### src/rtl/proc6_pkg.sv
// proc6_pkg: shared types and constants for the six-instruction processor.
//   opcode_t  - instruction opcodes (IR[15:12]); values 6..15 are illegal.
//   state_t   - control-unit FSM states.
//   RF_S_*    - register-file W-data mux selects (shared with the datapath mux).
//   ALU_S_*   - ALU operation selects (shared with the datapath ALU).
package proc6_pkg;

  typedef enum logic [3:0] {
    OP_LOAD  = 4'd0,
    OP_STORE = 4'd1,
    OP_ADD   = 4'd2,
    OP_LOADC = 4'd3,
    OP_SUB   = 4'd4,
    OP_JMPZ  = 4'd5
  } opcode_t;

  typedef enum logic [3:0] {
    S_INIT     = 4'd0,
    S_FETCH    = 4'd1,
    S_DECODE   = 4'd2,
    S_LOAD     = 4'd3,
    S_STORE    = 4'd4,
    S_ADD      = 4'd5,
    S_LOADC    = 4'd6,
    S_SUB      = 4'd7,
    S_JMPZ     = 4'd8,
    S_JMPZ_JMP = 4'd9,
    S_HALT     = 4'd10
  } state_t;

  localparam logic [1:0] RF_S_ALU   = 2'b00;
  localparam logic [1:0] RF_S_DREG  = 2'b01;
  localparam logic [1:0] RF_S_WDATA = 2'b10;

  localparam logic [1:0] ALU_S_BYPASS = 2'b00;
  localparam logic [1:0] ALU_S_ADD    = 2'b01;
  localparam logic [1:0] ALU_S_SUB    = 2'b10;

endpackage

### src/rtl/proc6_pc.sv
// proc6_pc: program counter register.
//   clk, rst_n  - clock, synchronous active-low reset (PC -> 0)
//   clr         - PC <- 0
//   inc         - PC <- PC + 1
//   load_off    - PC <- PC + sext(off) - 1 (PC already points past the jump)
//   off         - 8-bit two's-complement jump offset
//   pc          - current PC
// All arithmetic wraps modulo 2^W.
module proc6_pc #(
  parameter int W = 16
) (
  input  logic         clk,
  input  logic         rst_n,
  input  logic         clr,
  input  logic         inc,
  input  logic         load_off,
  input  logic [7:0]   off,
  output logic [W-1:0] pc
);

  logic [W-1:0] off_ext;
  assign off_ext = {{(W-8){off[7]}}, off};

  always_ff @(posedge clk) begin
    if (!rst_n || clr) begin
      pc <= '0;
    end else if (inc) begin
      pc <= pc + W'(1);
    end else if (load_off) begin
      pc <= pc + off_ext - W'(1);
    end
  end

endmodule

### src/rtl/proc6_ctrl.sv
// proc6_ctrl: control unit of the six-instruction processor.
// Holds PC and IR, fetches from instruction memory, decodes, and drives
// the register file, W-data mux, ALU and data-memory strobes (Moore outputs).
// Ports:
//   clk, rst_n           - clock, synchronous active-low reset
//   i_addr, i_rd, i_data - instruction memory (combinational read)
//   d_addr, d_rd, d_wr   - data memory
//   rf_*                 - register-file addresses, strobes, constant, mux select
//   alu_s                - ALU operation
//   rf_rp_zero           - Rp read port is zero (resolves JMPZ)
//   halted               - controller stopped on an illegal opcode
//   state_dbg            - current FSM state, for observation
// Build option: PROC6_ILLEGAL_HALT_EN makes an illegal opcode enter HALT;
// without it an illegal opcode is a NOP and halted is always 0.
// Handshake: none; every instruction runs FETCH/DECODE/EXEC unconditionally.
module proc6_ctrl
  import proc6_pkg::*;
#(
  parameter int PC_WIDTH    = 16,
  parameter int REGBITS     = 4,
  parameter int DADDR_WIDTH = 8
) (
  input  logic                   clk,
  input  logic                   rst_n,
  output logic [PC_WIDTH-1:0]    i_addr,
  output logic                   i_rd,
  input  logic [15:0]            i_data,
  output logic [DADDR_WIDTH-1:0] d_addr,
  output logic                   d_rd,
  output logic                   d_wr,
  output logic [7:0]             rf_w_data,
  output logic [REGBITS-1:0]     rf_w_addr,
  output logic [REGBITS-1:0]     rf_rp_addr,
  output logic [REGBITS-1:0]     rf_rq_addr,
  output logic                   rf_w_wr,
  output logic                   rf_rp_rd,
  output logic                   rf_rq_rd,
  output logic [1:0]             rf_s,
  output logic [1:0]             alu_s,
  input  logic                   rf_rp_zero,
  output logic                   halted,
  output logic [3:0]             state_dbg
);

  state_t              state, next;
  logic [15:0]         ir;
  logic [PC_WIDTH-1:0] pc;

  logic [3:0]         op;
  logic [REGBITS-1:0] ra, rb, rc;
  logic [7:0]         imm;
  assign op  = ir[15:12];
  assign ra  = ir[11:8];
  assign rb  = ir[7:4];
  assign rc  = ir[3:0];
  assign imm = ir[7:0];

  proc6_pc #(.W(PC_WIDTH)) u_pc (
    .clk      (clk),
    .rst_n    (rst_n),
    .clr      (state == S_INIT),
    .inc      (state == S_FETCH),
    .load_off (state == S_JMPZ_JMP),
    .off      (imm),
    .pc       (pc)
  );

  always_ff @(posedge clk) begin
    if (!rst_n) begin
      state <= S_INIT;
      ir    <= '0;
    end else begin
      state <= next;
      if (state == S_FETCH) ir <= i_data;
    end
  end

  assign state_dbg = state;
  // Outputs are forced low while reset is asserted so that an interrupted
  // STORE or register write never reaches memory or the register file.
  assign i_addr = rst_n ? pc : '0;

  always_comb begin
    next       = state;
    i_rd       = 1'b0;
    d_addr     = '0;
    d_rd       = 1'b0;
    d_wr       = 1'b0;
    rf_w_data  = '0;
    rf_w_addr  = '0;
    rf_rp_addr = '0;
    rf_rq_addr = '0;
    rf_w_wr    = 1'b0;
    rf_rp_rd   = 1'b0;
    rf_rq_rd   = 1'b0;
    rf_s       = RF_S_ALU;
    alu_s      = ALU_S_BYPASS;
    halted     = 1'b0;
    if (rst_n) begin
      case (state)
        S_INIT:  next = S_FETCH;
        S_FETCH: begin
          i_rd = 1'b1;
          next = S_DECODE;
        end
        S_DECODE: begin
          case (op)
            OP_LOAD:  next = S_LOAD;
            OP_STORE: next = S_STORE;
            OP_ADD:   next = S_ADD;
            OP_LOADC: next = S_LOADC;
            OP_SUB:   next = S_SUB;
            OP_JMPZ:  next = S_JMPZ;
`ifdef PROC6_ILLEGAL_HALT_EN
            default:  next = S_HALT;
`else
            default:  next = S_FETCH;
`endif
          endcase
        end
        S_LOAD: begin
          d_addr    = imm[DADDR_WIDTH-1:0];
          d_rd      = 1'b1;
          rf_s      = RF_S_DREG;
          rf_w_addr = ra;
          rf_w_wr   = 1'b1;
          next      = S_FETCH;
        end
        S_STORE: begin
          d_addr     = imm[DADDR_WIDTH-1:0];
          d_wr       = 1'b1;
          rf_rp_addr = ra;
          rf_rp_rd   = 1'b1;
          next       = S_FETCH;
        end
        S_ADD, S_SUB: begin
          rf_rp_addr = rb;
          rf_rq_addr = rc;
          rf_rp_rd   = 1'b1;
          rf_rq_rd   = 1'b1;
          alu_s      = (state == S_ADD) ? ALU_S_ADD : ALU_S_SUB;
          rf_s       = RF_S_ALU;
          rf_w_addr  = ra;
          rf_w_wr    = 1'b1;
          next       = S_FETCH;
        end
        S_LOADC: begin
          rf_w_data = imm;
          rf_s      = RF_S_WDATA;
          rf_w_addr = ra;
          rf_w_wr   = 1'b1;
          next      = S_FETCH;
        end
        S_JMPZ: begin
          rf_rp_addr = ra;
          rf_rp_rd   = 1'b1;
          next       = rf_rp_zero ? S_JMPZ_JMP : S_FETCH;
        end
        S_JMPZ_JMP: next = S_FETCH;
        S_HALT: begin
          // Only reachable with the illegal-halt option; sticks until reset.
`ifdef PROC6_ILLEGAL_HALT_EN
          halted = 1'b1;
`endif
          next = S_HALT;
        end
        default: next = S_INIT;
      endcase
    end
  end

endmodule
### config.mk
export PLATFORM = asap7
export DESIGN_NAME = proc6_ctrl
export DESIGN_NICKNAME = d
export VERILOG_FILES = /design/src/rtl/proc6_pkg.sv /design/src/rtl/proc6_pc.sv /design/src/rtl/proc6_ctrl.sv
export SDC_FILE = /design/constraint.sdc
export NUM_CORES = 1
export LEC_CHECK = 0
export BUFFER_PORTS_ARGS = -buffer_cell BUFx2_ASAP7_75t_R
export CAP_MARGIN = 40
export CELL_PAD_IN_SITES_DETAIL_PLACEMENT = 0
export CELL_PAD_IN_SITES_GLOBAL_PLACEMENT = 2
export CORE_ASPECT_RATIO = 0.5
export CORE_MARGIN = 1
export CORE_UTILIZATION = 38
export CORNER = TC
export DETAILED_ROUTE_END_ITERATION = 10
export PLACE_DENSITY_LB_ADDON = 0.1
export SETUP_SLACK_MARGIN = 15.0
export SLEW_MARGIN = 20
export SYNTH_ARGS = -nofsm -noshare
export SYNTH_HDL_FRONTEND = slang
export SYNTH_SLANG_ARGS = --single-unit
export TNS_END_PERCENT = 10
### constraint.sdc
# times in ps, capacitances in fF
create_clock -name clk -period 590 [get_ports clk]
set_input_delay 88.5 -clock clk [delete_from_list [all_inputs] [get_ports clk]]
set_output_delay 88.5 -clock clk [all_outputs]
set_load 1 [all_outputs]
==> run metrics, run 1 <==
status=finished, final reports clean; worst-case clock buffer depth=2; gr ovfl total=0; max-slew violation count=0; cell area after synthesis=52.46 µm²; number of core rows=30; clock sinks=36; Worst Max-Slew Pin Slew=approximately 180 ps; final setup fails=0; fin crit share=approximately four fifths; area share of the largest cell type after synthesis=between 20 and 25%; main combinational cell family by area after synthesis=simple AND/OR/NAND/NOR gates; most numerous cell on the critical path=AND3x1; number of gates resized after cts=0; maxcap violations=0; Antenna Cells=0; Mapped Nets=just under 500; RD Place Congestion=roughly 0.56; area leader, netlist=DFFHQNx1; hold_ws=~60 ps; drt first pass iters=3; count of hold-fix buffers inserted at cts=0; WP data required=501 ps; CP arrival=394 ps; P per Cell Area=6047 mW/mm²; clk root buf=BUFx4; CORE AREA=about 130 µm²; Synth warnings=1; CP Launch Type=register; I/O pins=78; register area share after synthesis=20.01%; Synth Instances=between 400 and 500; Synth cell types=38; post-synthesis simple-gate area fraction=32.07%; final net count=about 530; postcts setup bufs=0; unrepaired setup endpoints after global routing=no; slew margin rel.=between 40 and 50%; total negative slack=0 ps; clock skew=between 3 and 4 ps; vias in the first global route=~3800; total die area=between 150 and 200 µm²; Initial Util=around two fifths; Placement Cell Area=between 50 and 60 µm²; HPWL after DPL=just under 1000 µm; Max rail drop VDD=~2100 µV; CTS buffer count=5; compound-cell area share of the yosys netlist=around 25%; Hold Crit Class=in -> reg; highest cell delay on the worst timing path=roughly 86 ps; most frequent cells in the layout=77 x BUFx2, 40 x NAND2x1, 38 x AND2x2; most common cell after layout, fill and taps aside=BUFx2; CTS tree=done; count of input and output buffers=76; P_leak=between 0.05 and 0.06 µW; critical-path cell list=INVx1 > AND3x1 > NAND2x1 > AND3x1 > NOR2x1 > BUFx2; CP max FO=10; CP Capture Type=output port; CP Class=reg -> out; share of layout cells above drive strength 1=approximately half; DR vias=just over 4000; # H-tree levels=2; post-synthesis xor/xnor area fraction=between 10% and 20%; Post-Route WL=1308 µm; Via density=~7.3; Synth Area per Inst=~0.11 µm²; first-pass GRT wire length=~2000 µm; fmax=just over 2000 MHz; total track usage=under 10%; P&R area growth vs syn=10.23%; Die Y=around 10 µm; Final Cell Area=around 58 µm²; Clock Latency Late Sink=~57 ps; WL/cell=between 2 and 2.5 µm; Clock Pin Slew Worst Setup and Hold Paths=between 20 and 30 ps; largest net degree at the start of global routing=38; final hold viol count=0; synth top area cells=DFFHQNx1 20%, XNOR2x2 10%, NAND2x1 6.7%, AND2x2 6.3%, OA211x2 6.2%; Top delay family on crit path=simple AND/OR/NAND/NOR gates; CP Buf/Inv Count=2; adder-cell share of the synthesized area=less than 1%; Initial DRC Count=about 90; drt drc=0; ANT nets after route=0; minimum clock period=482.2 ps; Slowest cell on crit path=DFFHQNx1; synthesized flop and latch total=36; Die W=~19 µm
==> worst reg2reg max path, stage delays in order, from the launching register on <==
cell      delay [ps]
DFFHQNx1          85
XNOR2x2           56
FAx1              43
AND3x1            35
OA21x2            23
OA21x2            25
OA31x2            32
OA21x2            28
XNOR2x2           36
AO221x1           27
OA211x2           38
==> report_power, final <==
group	leakage [µW]	switching, µW	internal (µW)
logic	0.0457	79.0	104
clock network	0.00152	28.3	36.9
registers	0.00804	16.8	84.1
total	0.0553	124	226
==> stage by stage <==
stage | instances | setup slack, ps | power (µW) | utilization (%)
after global routing | 569 | 93.22 | 362.2 | 43.06
after global placement | 561 | 167.5 | 288.6 | 42.22
after floorplan | 465 | 187.0 | 271.2 | -
after detailed placement | 561 | 161.5 | 288.0 | 42.22
after CTS | 569 | 109.6 | 350.6 | 43.06
final | 569 | 107.8 | 349.7 | 43.06
==> sequential cells by signal, indices dropped and copies added, names as in the netlist <==
| name | count |
|---|---|
| state_dbg | 4 |
| u_pc.pc | 16 |
| ir | 16 |
==> path summary, 6_finish.rpt <==
check	start	endpoint	slack [ps]	cells after the start
worst max-delay path	state_dbg[2]	rf_w_addr[1]	108	6
worst min-delay path	i_data[8]	ir[8]	60	2
worst max register to register	ir[2]	u_pc.pc[11]	160	10
worst min register to register	ir[15]	ir[15]	82	2
==> per-layer routing <==
layer	vias to the layer above	wire [µm]	global-route usage (%)	share of wire (%)
M2	2252	611	20.23	47
M6	0	0	0	0
M3	195	556	14.16	43
M1	1661	-	-	-
M7	-	0	0	0
M4	43	113	3.936	8.6
M5	0	26	1.370	2.0
==> kinds of logic after synthesis <==
family / count (synthesis)
XOR/XNOR: 42
other: 1
adder cells (fa/ha/maj): 2
buffers and inverters: 79
AND/OR/NAND/NOR: 186
AO/OA/AOI/OAI: 119
flip-flops: 36
==> area by class of cell <==
type,count,area [µm²]
Tap cell,60,1.750
Fill cell,757,76.46
Tie cell,1,0.04374
Inverter,35,1.531
Multi-Input combinational cell,349,36.97
Clock buffer,8,1.137
Sequential cell,36,10.50
Timing Repair Buffer,80,5.890
==> cell usage after synthesis, drive strengths merged <==
cell type	number
BUF	44
NAND2	40
AND2	38
DFFHQN	36
INV	35
NOR2	35
AO21	33
XNOR2	33
OA21	29
OA211	28
OR3	18
AND3	17
OR2	16
XOR2	9
AND4	8
OAI21	7
AO32	6
OR4	6
AND5	4
OAI22	4
AO221	2
AO22	2
AOI22	2
OA31	2
OR5	2
AO33	1
AOI211	1
AOI21	1
FA	1
MAJ	1
NAND3	1
NOR3	1
OA33	1
TIELO	1
Power figures use the tool's default switching activity.
==> run 2, diff against run 1 <==
--- a/config.mk
+++ b/config.mk
@@ -11,7 +11,7 @@
 export CELL_PAD_IN_SITES_GLOBAL_PLACEMENT = 2
 export CORE_ASPECT_RATIO = 0.5
 export CORE_MARGIN = 1
-export CORE_UTILIZATION = 38
+export CORE_UTILIZATION = 32
 export CORNER = TC
 export DETAILED_ROUTE_END_ITERATION = 10
 export PLACE_DENSITY_LB_ADDON = 0.1
==> constraint.sdc (replaced) <==
# times in ps, capacitances in fF
create_clock -name clk -period 420 [get_ports clk]
set_input_delay 63 -clock clk [delete_from_list [all_inputs] [get_ports clk]]
set_output_delay 63 -clock clk [all_outputs]
set_load 1 [all_outputs]
==> run metrics, run 2 (synthesis results as in run 1) <==
clock sinks=36; Via density=around 7; Clock Latency Late Sink=58 ps; P&R area growth vs syn=14.15%; total negative slack=0 ps; CTS tree=done; M3 wire length=roughly 600 µm; CP max FO=4; Max rail drop VDD=2276 µV; Final Cell Area=around 60 µm²; CTS buffer count=5; vias in the first global route=between 4000 and 5000; Placement Cell Area=roughly 60 µm²; hold_ws=about 34 ps; gr ovfl total=0; Comb pwr share=a little over half; ANT nets after route=0; largest net degree at the start of global routing=37; minimum clock period=388.7 ps; P_int=roughly 320 µW; unrepaired setup endpoints after global routing=no; Die Y=11.05 µm; total die area=between 200 and 250 µm²; M4 wire length=roughly 120 µm; slew margin rel.=between 60 and 70%; CP Capture Type=register; # H-tree levels=2; I/O pins=78; drt first pass iters=3; RD Place Congestion=approximately 0.55; status=finished, final reports clean; Sw Ratio=35.37%; first-pass GRT wire length=between 2000 and 2500 µm; Final Util=between 30 and 40%; Initial Util=32.64%; Die W=a little over 20 µm; total track usage=under 10%; Psw=between 150 and 200 µW; CP Class=reg -> reg; most frequent cells in the layout=77 x BUFx2, 40 x NAND2x1, 38 x AND2x2; Worst Max-Slew Pin Slew=109.9 ps; worst-case clock buffer depth=2; CP Launch Type=register; CP arrival=447 ps; drt drc=0; Post-Route WL=1413 µm; CORE AREA=approximately 160 µm²; P_leak=between 0.05 and 0.06 µW; fmax=~2600 MHz; final hold viol count=0; clock network fraction of design power=a little under a fifth; Hold Crit Class=in -> reg; final setup fails=0; maxcap violations=0; clock skew=approximately 4.2 ps; Initial DRC Count=85; number of core rows=33; Clock Pin Slew Worst Setup and Hold Paths=about 27 ps; P per Cell Area=approximately 8400 mW/mm²; HPWL after DPL=1057 µm; Flop pwr share=between 20% and 30%; clk root buf=BUFx4; share of layout cells above drive strength 1=between 50 and 60%; max-slew violation count=0; WL/cell=approximately 2.4 µm; DR vias=~4200; fin crit share=between 90% and 100%; final net count=~550; WP data required=roughly 480 ps; count of input and output buffers=76; Antenna Cells=0; DRT M2 WL=655 µm; most common cell after layout, fill and taps aside=BUFx2
## run 2: cell type report
type,instances,area (µm²)
clock buffer,8,1.137
fill,887,100.8
inverter,35,1.531
multi-input combinational,349,36.99
sequential,36,10.50
tap,66,1.925
tie,1,0.04374
timing repair buffer,100,7.757
## run 2: timing repair
action / in CTS / in global routing
hold buffers: 0 / 0
gates resized for setup: 0 / 1
setup endpoints to repair: 0 / 2
setup buffers: 0 / 0
## run 2: critical path, stage by stage, from the launching register on
cell	delay (ps)
DFFHQNx1	69
AND2x2	32
OA21x2	26
FAx1	25
AND3x1	33
OA21x2	22
OA21x2	24
OA31x2	32
OA21x2	27
XNOR2x2	35
AO221x1	26
OA211x2	37
## run 2: worst paths after layout
path                 from  depth (start not counted)  slack [ps]            to
max reg2reg         ir[1]                         11          31   u_pc.pc[11]
min reg2reg  state_dbg[0]                          1          82  state_dbg[3]
max                 ir[1]                         11          31   u_pc.pc[11]
min            i_data[14]                          2          34        ir[14]
## run 2: stage by stage
stage          power, µW  setup WS [ps]  instances
2_1_floorplan      380.9          17.02        465
3_3_place_gp       415.3          37.99        587
3_5_place_dp       414.2          33.81        587
4_1_cts            503.6          24.86        595
5_1_grt            520.3          20.22        595
6_report           500.4          31.29        595
## run 2: per-layer routing
| layer | vias to the layer above | track usage (%) | part of all wire (%) |
|---|---|---|---|
| M5 | 0 | 1.395 | 2.2 |
| M2 | 2336 | 18.74 | 46 |
| M6 | 0 | 0 | 0 |
| M4 | 49 | 3.431 | 8.5 |
| M7 | - | 0 | 0 |
| M1 | 1701 | - | - |
| M3 | 156 | 13.97 | 43 |
## run 2: power by group through the flow
| stage | sequential (µW) | clock [µW] | combinational [µW] |
|---|---|---|---|
| after global routing | 137 | 96.6 | 287 |
| final | 136 | 91.8 | 273 |
| after CTS | 136 | 92.9 | 275 |
| after global placement | 140 | 0 | 275 |
| after detailed placement | 140 | 0 | 274 |
| after floorplan | 130 | 0 | 251 |
